==> config.mk <==
export PLATFORM = asap7
export DESIGN_NAME = crc16_paket_denetleyici
export DESIGN_NICKNAME = d
export VERILOG_FILES = /design/src/rtl/crc16_paket_denetleyici.sv
export SDC_FILE = /design/constraint.sdc
export NUM_CORES = 1
export LEC_CHECK = 0
export ABC_AREA = 0
export BUFFER_PORTS_ARGS = -buffer_cell BUFx4_ASAP7_75t_R
export CORE_MARGIN = 1
export CORE_UTILIZATION = 24
export CORNER = BC
export CTS_BUF_LIST = BUFx2_ASAP7_75t_R BUFx4_ASAP7_75t_R BUFx8_ASAP7_75t_R
export DETAILED_ROUTE_END_ITERATION = 8
export PLACE_DENSITY = 0.46
export SLEW_MARGIN = 20
export SYNTH_ARGS = -nofsm -noshare
export SYNTH_HDL_FRONTEND = slang
export SYNTH_SLANG_ARGS = --single-unit
export TNS_END_PERCENT = 10
==> constraint.sdc <==
# times in ps, capacitances in fF
create_clock -name clk_i -period 270 [get_ports clk_i]
set_clock_uncertainty 10 [all_clocks]
set_input_delay 27 -clock clk_i [delete_from_list [all_inputs] [get_ports clk_i]]
set_output_delay 27 -clock clk_i [all_outputs]
set_load 2 [all_outputs]
==> src/rtl/crc16_paket_denetleyici.sv <==
// crc16_paket_denetleyici: frame sequencer around a byte-wise CRC-16/CCITT-FALSE
// engine. In generate mode it forwards N payload bytes and appends the CRC, MSB
// first. In check mode it forwards the payload, consumes the two trailing CRC
// bytes and flags a mismatch on hata_o.
module crc16_paket_denetleyici #(
  parameter int MAX_LEN = 256,
  parameter int LEN_W   = 9
) (
  input  logic             clk_i,
  input  logic             rst_i,
  input  logic             baslat_i,
  input  logic             mod_i,
  input  logic [LEN_W-1:0] uzunluk_i,
  input  logic [7:0]       giris_byte_i,
  input  logic             giris_gecerli_i,
  output logic             giris_hazir_o,
  output logic [7:0]       cikis_byte_o,
  output logic             cikis_gecerli_o,
  input  logic             cikis_hazir_i,
  output logic [15:0]      crc_o,
  output logic             mesgul_o,
  output logic             bitti_o,
  output logic             hata_o
);

  typedef enum logic [2:0] {
    BOSTA, VERI, CRC_Y, CRC_D, KONTROL_Y, KONTROL_D, SONUC
  } durum_t;

  localparam logic [LEN_W-1:0] MAX_LEN_V = LEN_W'(MAX_LEN);
  localparam logic [LEN_W-1:0] BIR       = LEN_W'(1);

  durum_t           durum_q, durum_d;
  logic [15:0]      crc_q, crc_d;
  logic [LEN_W-1:0] kalan_q, kalan_d;
  logic             mod_q, mod_d;
  logic             hata_q, hata_d;
  logic [7:0]       yuksek_q, yuksek_d;

  // One CRC-16 step over a byte, unrolled bit-serially (poly 0x1021, MSB first).
  function automatic logic [15:0] crc_adim(input logic [15:0] crc,
                                           input logic [7:0]  veri);
    logic [15:0] c;
    c = crc ^ {veri, 8'h00};
    for (int i = 0; i < 8; i++) begin
      c = c[15] ? ((c << 1) ^ 16'h1021) : (c << 1);
    end
    return c;
  endfunction

  // Handshake signals: payload pass-through in VERI, CRC bytes out or in afterwards.
  always_comb begin
    // NOTE: every output gets a default first so no path through the case infers a latch.
    giris_hazir_o   = 1'b0;
    cikis_gecerli_o = 1'b0;
    cikis_byte_o    = 8'h00;
    unique case (durum_q)
      VERI: begin
        giris_hazir_o   = cikis_hazir_i;
        cikis_gecerli_o = giris_gecerli_i;
        cikis_byte_o    = giris_byte_i;
      end
      CRC_Y: begin
        cikis_gecerli_o = 1'b1;
        cikis_byte_o    = crc_q[15:8];
      end
      CRC_D: begin
        cikis_gecerli_o = 1'b1;
        cikis_byte_o    = crc_q[7:0];
      end
      KONTROL_Y, KONTROL_D: giris_hazir_o = 1'b1;
      default: ;
    endcase
  end

  // Next-state logic for the sequencer, CRC register, byte counter and error flag.
  always_comb begin
    durum_d  = durum_q;
    crc_d    = crc_q;
    kalan_d  = kalan_q;
    mod_d    = mod_q;
    hata_d   = hata_q;
    yuksek_d = yuksek_q;
    unique case (durum_q)
      BOSTA: begin
        if (baslat_i) begin
          if (uzunluk_i == '0 || uzunluk_i > MAX_LEN_V) begin
            hata_d  = 1'b1;
            durum_d = SONUC;
          end else begin
            crc_d   = 16'hFFFF;
            kalan_d = uzunluk_i;
            mod_d   = mod_i;
            hata_d  = 1'b0;
            durum_d = VERI;
          end
        end
      end
      VERI: begin
        if (giris_gecerli_i && cikis_hazir_i) begin
          crc_d   = crc_adim(crc_q, giris_byte_i);
          kalan_d = kalan_q - BIR;
          if (kalan_q == BIR) durum_d = mod_q ? KONTROL_Y : CRC_Y;
        end
      end
      CRC_Y: if (cikis_hazir_i) durum_d = CRC_D;
      CRC_D: if (cikis_hazir_i) durum_d = SONUC;
      KONTROL_Y: begin
        if (giris_gecerli_i) begin
          yuksek_d = giris_byte_i;
          durum_d  = KONTROL_D;
        end
      end
      KONTROL_D: begin
        if (giris_gecerli_i) begin
          hata_d  = ({yuksek_q, giris_byte_i} != crc_q);
          durum_d = SONUC;
        end
      end
      SONUC:   durum_d = BOSTA;
      default: durum_d = BOSTA;
    endcase
  end

  // State register with synchronous reset; reset discards any partial frame.
  always_ff @(posedge clk_i) begin
    // NOTE: non-blocking assignments so every flop samples the pre-edge value of the others.
    if (rst_i) begin
      durum_q  <= BOSTA;
      crc_q    <= 16'hFFFF;
      kalan_q  <= '0;
      mod_q    <= 1'b0;
      hata_q   <= 1'b0;
      yuksek_q <= 8'h00;
    end else begin
      durum_q  <= durum_d;
      crc_q    <= crc_d;
      kalan_q  <= kalan_d;
      mod_q    <= mod_d;
      hata_q   <= hata_d;
      yuksek_q <= yuksek_d;
    end
  end

  assign crc_o    = crc_q;
  assign mesgul_o = (durum_q != BOSTA);
  assign bitti_o  = (durum_q == SONUC);
  assign hata_o   = hata_q;

endmodule

== Yosys cells after proc, flatten, opt, wreduce, memory -nomap -nowiden ==
Index checks and enable logic that the tools add are counted.

* Logic and storage cells: 81
* Input port bits: 23
* Output and inout bits: 29
* Bits in registers: 38

* Muxes and demuxes: 33
* $add $sub $neg: 1
* $lt $le $gt $ge: 1
* Reductions and logical operators: 14
* Bitwise logic cells: 10
* Eq/ne operators: 16

{| class="wikitable"
|+ Operator list
! operator !! count
|-
| 13-bit 2-to-1 mux || 8
|-
| 16-bit 2-to-1 mux || 3
|-
| 16-bit case mux with 2 select lines || 1
|-
| 3-bit 2-to-1 mux || 9
|-
| 9-bit 2-to-1 mux || 3
|-
| 3-bit inverter || 8
|-
| 8-bit case mux with 3 select lines || 1
|-
| 3-bit case mux with 6 select lines || 1
|-
| 9-bit case mux with 2 select lines || 1
|-
| 16-bit != test || 1
|-
| 2-bit != test, second input constant || 8
|-
| 16-bit XOR || 1
|-
| 3-bit == test, second input constant || 3
|-
| 9-bit by 1-bit == test with 1-bit output, second input constant || 1
|-
| 9-bit > comparator, second input constant || 1
|-
| 9-bit logical NOT || 1
|-
| 9-bit by 1-bit subtractor with 9-bit output, second input constant || 1
|-
| 7-bit AND reduction || 1
|-
| 3-bit by 2-bit == test with 1-bit output, second input constant || 2
|-
| 1-bit case mux with 2 select lines || 3
|-
| 3-bit AND reduction || 2
|-
| 4-bit AND reduction || 1
|-
| 2-bit nonzero test || 2
|-
| 2-bit OR reduction || 2
|-
| other kinds (8) || 10
|}

== Longest topological paths before layout ==
Gate-level depths: netlist of run 1.

* Depth in word-level cells: 19
* Gate-level depth with buffers: 7
* Gate-level depth less buffers: 5

== Least setup slack after synthesis of run 1 ==
Ideal clock, no wire load.

* Path type: register to register
* From: register durum_q[0]
* To: register crc_q[12] (netlist: crc_o[12])
* Data required time: 244.9 ps
* Path slack: 65.9 ps
* Path buffers: 2
* Cell stages (with the launch flop): 8
* Setup time: 15.1 ps
* Arrival time: 179.1 ps
* Clock period less this slack: 204.1 ps
* Path through: DFFHQNx1 -> INVx1 -> OR4x1 -> AND4x2 -> BUFx6f -> BUFx2 -> NAND2x1 -> OA21x2

* Cells in the longest elaborated chain, start to end: 3
* Elaborated cells on any way between the ends: 8
* Those cells by class: eq/ne (4); mux (1); reduce/logical (3)

{| class="wikitable"
|+ Ends and longest elaborated chain
! item !! RTL line !! RTL
|-
| from (decl) || 33 || <nowiki>durum_t durum_q, durum_d;</nowiki>
|-
| from (signal assigned) || 136 || <nowiki>durum_q <= durum_d;</nowiki>
|-
| 3-bit by 1-bit == test with 1-bit output / 3-bit logical NOT (equally long branches) || 84 || <nowiki>unique case (durum_q)</nowiki>
|-
| 2-bit != test (no line) / 2-bit nonzero test (equally long branches) || - ||
|-
| 4-bit AND reduction (no line) || - ||
|-
| to (signal assigned) || 137 || <nowiki>crc_q <= crc_d;</nowiki>
|-
| to (decl) || 34 || <nowiki>logic [15:0] crc_q, crc_d;</nowiki>
|}

Several ways; a longest one is shown, not always the timed one.
A chain may end at the register's enable or synchronous reset.

== Final worst setup path of run 1 ==
* From: register durum_q[0]
* To: output cikis_byte_o[6]

* Cells in the longest elaborated chain, start to end: 2
* Elaborated cells on any way between the ends: 4
* Those cells by class: eq/ne (3); mux (1)

{| class="wikitable"
|+ Ends and longest elaborated chain
! item !! RTL line !! RTL
|-
| 3-bit by 2-bit == test with 1-bit output / 3-bit by 1-bit == test with 1-bit output (equally long branches) || 57 || <nowiki>unique case (durum_q)</nowiki>
|-
| 8-bit case mux with 3 select lines * || 57 ||
|-
| to (decl) || 17 || <nowiki>output logic [7:0] cikis_byte_o,</nowiki>
|}

Every way passes the cells marked *; elsewhere a longest branch is shown, timed or not.

==> results of run 1 <==
==> flip-flops by register name (all words and copies together), names as in the netlist <==
register  count
yuksek_q      8
hata_o        1
mod_q         1
kalan_q       9
crc_o        16
durum_q       3
==> kinds of logic after synthesis <==
group,share of synthesized area [%]
DFF,27.4
and+or+nand+nor,23.6
buffers and inverters,6.75
AOI/OAI and AO/OA,25.6
xor gates and xnor gates,16.7
==> metal layers <==
metal / global-route usage (%) / part of all wire (%) / routed length, um / vias to the layer above
M7: 0 / 0 / 0 / -
M4: 1.71 / 5.7 / 56 / 35
M5: 2.00 / 3.9 / 38 / 0
M2: 12.9 / 45 / 443 / 1668
M1: - / - / - / 1220
M3: 10.0 / 45 / 439 / 146
M6: 0 / 0 / 0 / 0
==> how the worst max path moves through the flow <==
stage / from / to / slack [ps]
after floorplan: durum_q[0] / crc_o[12] / 66
after global routing: durum_q[0] / cikis_byte_o[6] / 4
after CTS: durum_q[1] / cikis_byte_o[0] / 4
after detailed placement: uzunluk_i[2] / crc_o[7] / 41
after global placement: uzunluk_i[2] / crc_o[7] / 44
final: durum_q[0] / cikis_byte_o[6] / 13
==> cell type report <==
cell class	instances	area, sq um	share of cell area [%]
tap	94	2.74	5.58
timing repair buffer	70	6.84	13.9
inverter	25	1.11	2.26
clock buffer	7	0.656	1.34
clock inverter	1	0.0729	0.149
multi-input combinational	237	26.6	54.2
sequential	38	11.1	22.6
==> cells in the final DEF (no fill, tap or decap), types with 2 or more instances in the layout <==
cell type  instances
OR2x2              2
DFFHQNx1          38
INVx1             24
AND3x1             8
AOI211x1           3
OR4x1              8
AOI21x1            3
BUFx4             56
OA211x2           19
XNOR2x2           30
OA21x2             9
BUFx3              7
OR3x1             16
OAI22x1            7
AND2x2            15
AO22x1             3
BUFx2             12
NAND3x1            2
OAI21x1            9
AND4x1             2
BUFx6f             2
XOR2x2            12
AO32x1             7
NAND2x1           43
NOR2x1             7
AO21x1            27
==> critical path, cell delays in order, from the launching register on <==
cell and delay, ps:
DFFHQNx1 54, BUFx3 34, NAND2x1 8, OA211x2 26, AO21x1 16, AND2x2 13
BUFx4 19
==> per-stage QoR <==
stage | hold slack (ps) | cell area, sq um | utilization [%] | instances | worst slack, ps
floorplan | 28.0 | 40.4 | - | 320 | 65.9
global placement | 35.1 | 47.6 | 29.1 | 454 | 44.1
detailed placement | 34.9 | 47.6 | 29.1 | 454 | 41.5
CTS | 0.0584 | 48.8 | 29.8 | 468 | 4.12
global route | 3.73 | 49.1 | 30.0 | 472 | 3.83
finish | 5.42 | 49.1 | 30.0 | 472 | 12.6
==> where the power goes <==
group,switching [mW],internal (mW),total (mW)
logic,0.335,0.375,0.710
registers,0.0446,0.283,0.327
clock network,0.0768,0.0559,0.133
total,0.456,0.714,1.17
==> what timing repair did <==
action	4_1_cts	5_1_grt
gates resized for setup	0	1
endpoints found under the hold margin	9	4
endpoints found under the setup margin	0	8
hold buffers	6	4
==> impl_metrics.env, run 1 <==
export IMPL_drc=0
export IMPL_cts_buffers=5
export IMPL_wl_per_cell_um=2.07
export IMPL_post_synth_num_cell_types=30
export IMPL_ff2ff_path_depth=5
export IMPL_via_per_inst=6.50
export IMPL_critPathKind="flop to output port"
export IMPL_end_kind="output port"
export IMPL_start_kind="flop"
export IMPL_crit_path_max_fanout=21
export IMPL_fp_dieW_um=15.0
export IMPL_yosysMostFrequentCell="NAND2x1"
export IMPL_yosys_area_top_type="DFFHQNx1"
export IMPL_yosysSeqAreaShare_pct=27.4
export IMPL_synth_yosys_warnings=1
export IMPL_clock_sinks=38
export IMPL_clk_latency_ps=43
export IMPL_finalPower_mw=1.17
export IMPL_setup_tns_ps=0
export IMPL_ys_top_cells_by_area="DFFHQNx1, XNOR2x2, NAND2x1"
export IMPL_grt_setup_unrepaired="no"
export IMPL_ant_nets=0
export IMPL_dieHeight_um=15.0
export IMPL_grt_pass1_vias=2863
export IMPL_die_area_sq_um=224
export IMPL_grt_max_degree=24
export IMPL_nFillCells=811
export IMPL_max_vdd_ir_drop_mv=4.00
export IMPL_cts_root_buf="BUFx4"
export IMPL_hold_class="input port to flop"
export IMPL_worstPathArrival_ps=220
export IMPL_grt_first_pass_wirelength_um=1530
export IMPL_globalRoute_totalOverflow=0
export IMPL_maxSlewHeadroom_pct=68.8
export IMPL_synth_top_area_share_pct=27.4
export IMPL_critPathRequiredTime_ps=233
export IMPL_coreArea_sq_um=164
export IMPL_tightest_slew_ps=99.9
export IMPL_synthFlopType="DFFHQNx1"
export IMPL_maxCapViolCount=0
export IMPL_antenna_cells=0
export IMPL_synthCells=320
export IMPL_route_vias_total=3069
export IMPL_drtIter0Drc=100
export IMPL_p_leak_nw=35.0
export IMPL_powerDensity_mw_per_mm2=23800
export IMPL_synthesis_area_sq_um=40.4
export IMPL_rr_endpoint="crc_o[7]"
export IMPL_initial_core_util_pct=24.7
export IMPL_io_buffers=51
export IMPL_drt_total_wl_um=978
export IMPL_cts_max_path_buffers=2
export IMPL_hold_start="giris_gecerli_i"
export IMPL_pin_count=52
export IMPL_areaGrowthSynthToFinish_pct=21.5
export IMPL_hold_depth=3
export IMPL_ys_top_cells_by_count="NAND2x1, DFFHQNx1, XNOR2x2"
export IMPL_async_reset_ff_share_pct=0
export IMPL_hpwl_um=748
export IMPL_max_freq_mhz=3890
export IMPL_rrSetupSlack_ps=53
export IMPL_status="complete, no violations"
export IMPL_min_to="durum_q[2]"
export IMPL_grtUsageTotal_pct=5.45
export IMPL_synth_net_count=343
export IMPL_min_period_over_period_pct=95.3
export IMPL_rows=47
export IMPL_r2r_start="durum_q[1]"
export IMPL_num_nets_final=400
export IMPL_gp_congestion=0.541
export IMPL_cts_tree="built"
export IMPL_hold_viol_final=0
export IMPL_h_tree_depth=2
export IMPL_post_cts_setup_buffers=0
export IMPL_setup_viol=0
export IMPL_syn_avg_cell_area_sq_um=0.126
export IMPL_clkTransAtPathRegs_ps=18
export IMPL_slew_viol_final=0
export IMPL_dr_pass1_iters=3
export IMPL_final_min_clock_period_ps=257
export IMPL_drive_gt1_share_pct=44.7
export IMPL_synth_seq_cells=38
Power figures use the tool's default switching activity.
==> run 2, diff against run 1 <==
==> constraint.sdc (replaced) <==
# times in ps, capacitances in fF
create_clock -name clk_i -period 245 [get_ports clk_i]
set_clock_uncertainty 10 [all_clocks]
set_input_delay 24.5 -clock clk_i [delete_from_list [all_inputs] [get_ports clk_i]]
set_output_delay 24.5 -clock clk_i [all_outputs]
set_load 2 [all_outputs]
==> run 2 against run 1 <==
First-iteration DRC count is 26% lower. Global-route usage is 0.052 points higher. Non-clock buffer count is 5 higher. Hold slack worse by 3.4 ps. Critical path depth stayed put. Power is 12% higher.
==> impl_metrics.env, run 2 (synthesis results as in run 1) <==
export IMPL_r2r_start="durum_q[0]"
export IMPL_clkTransAtPathRegs_ps=20
export IMPL_critPathSlowestCell="DFFHQNx2"
export IMPL_ant_nets=0
export IMPL_drc=0
export IMPL_slowest_delay_ps=50
export IMPL_max_vdd_ir_drop_mv=4.15
export IMPL_tightest_slew_ps=63.7
export IMPL_initial_core_util_pct=24.7
export IMPL_maxCapViolCount=0
export IMPL_hpwl_um=755
export IMPL_endpoint="cikis_byte_o[5]"
export IMPL_utilization_pct=30.3
export IMPL_rr_endpoint="crc_o[6]"
export IMPL_rows=47
export IMPL_clk_latency_ps=44
export IMPL_ff2ff_path_depth=8
export IMPL_cts_tree="built"
export IMPL_pin_count=52
export IMPL_grt_setup_unrepaired="no"
export IMPL_critPathRequiredTime_ps=211
export IMPL_crit_start="durum_q[0]"
export IMPL_powerDensity_mw_per_mm2=26500
export IMPL_num_nets_final=405
export IMPL_hold_class="input port to flop"
export IMPL_antenna_cells=0
export IMPL_via_per_inst=6.56
export IMPL_dr_pass1_iters=4
export IMPL_max_freq_mhz=4210
export IMPL_critPathKind="flop to output port"
export IMPL_areaGrowthSynthToFinish_pct=22.9
export IMPL_start_kind="flop"
export IMPL_grt_pass1_vias=2919
export IMPL_maxSlewHeadroom_pct=80.1
export IMPL_dp_cells=455
export IMPL_finalNonFillerCells=477
export IMPL_cts_max_path_buffers=2
export IMPL_fp_dieW_um=15.0
export IMPL_cts_root_buf="BUFx4"
export IMPL_grt_max_degree=25
export IMPL_clock_sinks=38
export IMPL_dieHeight_um=15.0
export IMPL_rrSetupSlack_ps=32
export IMPL_cp_cell_sequence="BUFx6f -> NAND2x1 -> OA211x2 -> AO21x1 -> AND2x2 -> BUFx4"
export IMPL_end_kind="output port"
export IMPL_path_delay_family="flip-flops"
export IMPL_final_common_cell="BUFx4"
export IMPL_io_buffers=51
export IMPL_h_tree_depth=2
export IMPL_final_cell_mix="BUFx4, NAND2x1, DFFHQNx1"
export IMPL_cts_buffers=5
export IMPL_drt_total_wl_um=1010
export IMPL_grtUsageTotal_pct=5.50
export IMPL_worstPathArrival_ps=203
export IMPL_setup_tns_ps=0
export IMPL_min_period_over_period_pct=96.9
export IMPL_wl_per_cell_um=2.11
export IMPL_hold_viol_final=0
export IMPL_final_min_clock_period_ps=237
export IMPL_die_area_sq_um=224
export IMPL_grt_first_pass_wirelength_um=1550
export IMPL_largest_reg_flops=16
export IMPL_coreArea_sq_um=164
export IMPL_gp_congestion=0.557
export IMPL_setup_viol=0
export IMPL_drtIter0Drc=74
export IMPL_route_vias_total=3131
export IMPL_finalPower_mw=1.31
export IMPL_cp_depth=6
export IMPL_drive_gt1_share_pct=46.0
export IMPL_crit_path_max_fanout=21
export IMPL_path_buf_inv=2
export IMPL_globalRoute_totalOverflow=0
export IMPL_p_leak_nw=35.8
export IMPL_slew_viol_final=0
export IMPL_status="complete, no violations"
run 2: cell count changes in the layout (fill, tap and decap cells not counted), sizes merged:
| cell | change |
|---|---|
| BUF | +3 |
| INV | +2 |
run 2: repair_timing:
action / CTS / global route
resized for setup: 5 / 1
hold buffers: 10 / 0
endpoints found under the setup margin: 8 / 8
setup buffers: 1 / 3
gates cloned: 0 / 0
hold endpoints to repair: 15 / 0
run 2: how the worst min path moves through the flow:
| stage | startpoint | to | slack, ps | cells after the start |
|---|---|---|---|---|
| finish | giris_gecerli_i | durum_q[2] | 2 | 3 |
| global route | uzunluk_i[5] | kalan_q[5] | 2 | 4 |
| CTS | giris_gecerli_i | durum_q[2] | 2 | 3 |
| detailed placement | kalan_q[6] | kalan_q[6] | 34 | 1 |
| global placement | kalan_q[6] | kalan_q[6] | 35 | 1 |
| floorplan | giris_gecerli_i | durum_q[2] | 26 | 2 |
run 2: metrics by stage:
step / instance area, sq um / worst slack [ps] / hold slack, ps
after floorplan: 40.4 / 40.9 / 25.5
after global placement: 47.6 / 30.8 / 35.2
after detailed placement: 47.6 / 30.2 / 34.4
after CTS: 49.3 / 1.22 / 1.60
after global routing: 49.6 / 2.14 / 1.93
final: 49.6 / 7.58 / 2.04
run 2: layer usage:
layer / vias up / GRT usage (%) / wire length [um]
M7: - / 0 / 0
M6: 0 / 0 / 0
M5: 0 / 1.89 / 41
M4: 41 / 1.52 / 55
M3: 144 / 10.6 / 467
M2: 1716 / 12.8 / 442
M1: 1230 / - / -
run 2: worst reg2reg max path, stage by stage, from the launching register on:
cell and delay [ps]:
DFFHQNx2 50, BUFx3 17, BUFx3 13, NAND2x1 8, OAI21x1 7, AND4x2 37, BUFx6f 29, OR3x1 22
OA21x2 16
run 2: final cells by class:
cell class,instances,area (sq um)
Fill cell,799,114
Multi-Input combinational cell,237,26.7
Sequential cell,38,11.1
Timing Repair Buffer,75,7.28
Tap cell,94,2.74
Inverter,25,1.11
Clock buffer,5,0.510
Clock inverter,3,0.248
run 2: where the power goes:
| part | internal, mW | switching [mW] | leakage [nW] |
|---|---|---|---|
| combinational | 0.426 | 0.378 | 29.6 |
| sequential | 0.313 | 0.0448 | 5.67 |
| clock | 0.0565 | 0.0954 | 0.560 |
| total | 0.795 | 0.519 | 35.8 |
==> run 3, diff against run 2 <==
--- a/config.mk
+++ b/config.mk
@@ -7,12 +7,12 @@
 export LEC_CHECK = 0
 export ABC_AREA = 0
 export BUFFER_PORTS_ARGS = -buffer_cell BUFx4_ASAP7_75t_R
-export CORE_MARGIN = 1
 export CORE_UTILIZATION = 24
 export CORNER = BC
 export CTS_BUF_LIST = BUFx2_ASAP7_75t_R BUFx4_ASAP7_75t_R BUFx8_ASAP7_75t_R
 export DETAILED_ROUTE_END_ITERATION = 8
 export PLACE_DENSITY = 0.46
+export RECOVER_POWER = 100
 export SLEW_MARGIN = 20
 export SYNTH_ARGS = -nofsm -noshare
 export SYNTH_HDL_FRONTEND = slang
==> run 3 against run 2 <==
Register-to-register slack got worse by 23 ps. Power decreased by 0.50%. Setup slack improved by 0.14 ps. Highest routed layer unchanged. Clock power about the same. Wire length increased by 0.60%. Sequential share of layout area increased by 0.079 points. Die area unchanged. Non-clock buffer count unchanged. Clock-buffer cell count unchanged. Sequential cell count unchanged. Global-route usage unchanged.
==> impl_metrics.env, run 3 (synthesis results as in run 1) <==
export IMPL_final_cell_area_sq_um=49.5
export IMPL_grtUsageTotal_pct=5.50
export IMPL_r2r_start="durum_q[0]"
export IMPL_gp_congestion=0.557
export IMPL_grt_max_degree=25
export IMPL_coreArea_sq_um=164
export IMPL_maxSlewHeadroom_pct=79.1
export IMPL_hold_class="input port to flop"
export IMPL_fp_dieW_um=15.0
export IMPL_wl_per_cell_um=2.12
export IMPL_drt_total_wl_um=1010
export IMPL_grt_pass1_vias=2919
export IMPL_die_area_sq_um=224
export IMPL_ant_nets=0
export IMPL_powerDensity_mw_per_mm2=26400
export IMPL_antenna_cells=0
export IMPL_clkTransAtPathRegs_ps=20
export IMPL_end_kind="output port"
export IMPL_cp_cell_sequence="BUFx6f -> NAND2x1 -> OA211x2 -> AO21x1 -> AND2x2 -> BUFx4"
export IMPL_dieHeight_um=15.0
export IMPL_final_common_cell="BUFx4"
export IMPL_status="complete, no violations"
export IMPL_drc=0
export IMPL_drt_m2_wl_um=446
export IMPL_hold_start="giris_gecerli_i"
export IMPL_clock_sinks=38
export IMPL_initial_core_util_pct=24.7
export IMPL_rows=47
export IMPL_grt_setup_unrepaired="no"
export IMPL_max_vdd_ir_drop_mv=4.15
export IMPL_maxCapViolCount=0
export IMPL_rrSetupSlack_ps=9
export IMPL_critPathKind="flop to output port"
export IMPL_drive_gt1_share_pct=45.7
export IMPL_areaGrowthSynthToFinish_pct=22.4
export IMPL_drtIter0Drc=84
export IMPL_dr_pass1_iters=3
export IMPL_slowest_delay_ps=49
export IMPL_path_delay_family="flip-flops"
export IMPL_h_tree_depth=2
export IMPL_cts_buffers=5
export IMPL_final_cell_mix="BUFx4, NAND2x1, DFFHQNx1"
export IMPL_hpwl_um=755
export IMPL_min_to="durum_q[2]"
export IMPL_via_per_inst=6.61
export IMPL_critPathRequiredTime_ps=211
export IMPL_utilization_pct=30.2
export IMPL_placed_cell_area_sq_um=47.6
export IMPL_setup_tns_ps=0
export IMPL_worstPathArrival_ps=203
export IMPL_path_buf_inv=2
export IMPL_final_min_clock_period_ps=237
export IMPL_route_vias_total=3151
export IMPL_pin_count=52
export IMPL_m3WireLength_um=473
export IMPL_fin_hold_ws_ps=2.30
export IMPL_slew_viol_final=0
export IMPL_cts_tree="built"
export IMPL_clk_latency_ps=44
export IMPL_nFillCells=798
export IMPL_hold_depth=3
export IMPL_wl_m4_um=51
export IMPL_globalRoute_totalOverflow=0
export IMPL_critPathSlowestCell="DFFHQNx2"
export IMPL_rr_endpoint="crc_o[6]"
export IMPL_max_freq_mhz=4210
export IMPL_cts_max_path_buffers=2
export IMPL_io_buffers=51
export IMPL_tightest_slew_ps=67.0
export IMPL_start_kind="flop"
export IMPL_num_nets_final=405
export IMPL_cts_root_buf="BUFx4"
export IMPL_grt_first_pass_wirelength_um=1550
export IMPL_p_leak_nw=35.5
export IMPL_setup_viol=0
export IMPL_ff2ff_path_depth=8
export IMPL_min_period_over_period_pct=96.8
export IMPL_largest_reg_flops=16
export IMPL_hold_viol_final=0
export IMPL_crit_path_max_fanout=21
[run 3: cell types whose count changed in the layout (fill, tap and decap cells not counted)]
cell	before	now
BUFx2	10	17
BUFx3	12	6
BUFx6f	2	1
AND4x2	1	0
AND4x1	2	3
[run 3: what timing repair did]
item	4_1_cts	5_1_grt
hold endpoints to repair	15	0
endpoints found under the setup margin	8	8
hold buffers	10	0
setup buffers	1	3
gates resized for setup	5	1
gates cloned	0	0
[run 3: worst max path at each step]
stage,start,end,slack (ps),cells after the start
4_1_cts,durum_q[0],cikis_byte_o[0],1,6
3_5_place_dp,durum_q[1],cikis_byte_o[0],30,5
3_3_place_gp,durum_q[1],cikis_byte_o[0],31,5
6_report,durum_q[0],cikis_byte_o[5],8,6
5_1_grt,durum_q[0],crc_o[6],2,8
2_1_floorplan,durum_q[0],crc_o[12],41,7
[run 3: area by class of cell]
type	instances	area [sq um]	area share (%)
clock buffers	5	0.510	1.03
clock inverters	3	0.248	0.501
inverters	25	1.11	2.24
multi-input cells	237	26.6	53.8
flip-flops and latches	38	11.1	22.5
well taps	94	2.74	5.54
repair buffers	75	7.12	14.4
[run 3: per-layer routing]
metal  part of all wire (%)  global-route usage (%)  up-vias
M1                        -                       -     1230
M6                        0                       0        0
M4                      5.0                    1.52       39
M3                       47                    10.6      140
M2                       44                    12.8     1742
M5                      4.0                    1.89        0
M7                        0                       0        -
[run 3: through the flow]
step	setup slack (ps)	cells	power, mW
floorplan	40.9	320	0.994
global placement	30.8	455	1.15
detailed placement	30.2	455	1.15
CTS	1.22	474	1.31
global route	2.17	477	1.36
finish	7.72	477	1.31
[run 3: power breakdown]
| group | switching, mW | leakage (nW) | internal, mW |
|---|---|---|---|
| sequential | 0.0445 | 5.67 | 0.313 |
| clock | 0.0957 | 0.560 | 0.0565 |
| combinational | 0.379 | 29.2 | 0.418 |
| total | 0.520 | 35.5 | 0.787 |
[run 3: worst register-to-register path, delay by kind of cell (launching register included)]
kind	cells	stage delay, ps
buffers and inverters	3	77
AOI/OAI and AO/OA	2	22
and+or+nand+nor	3	72
DFF	1	49
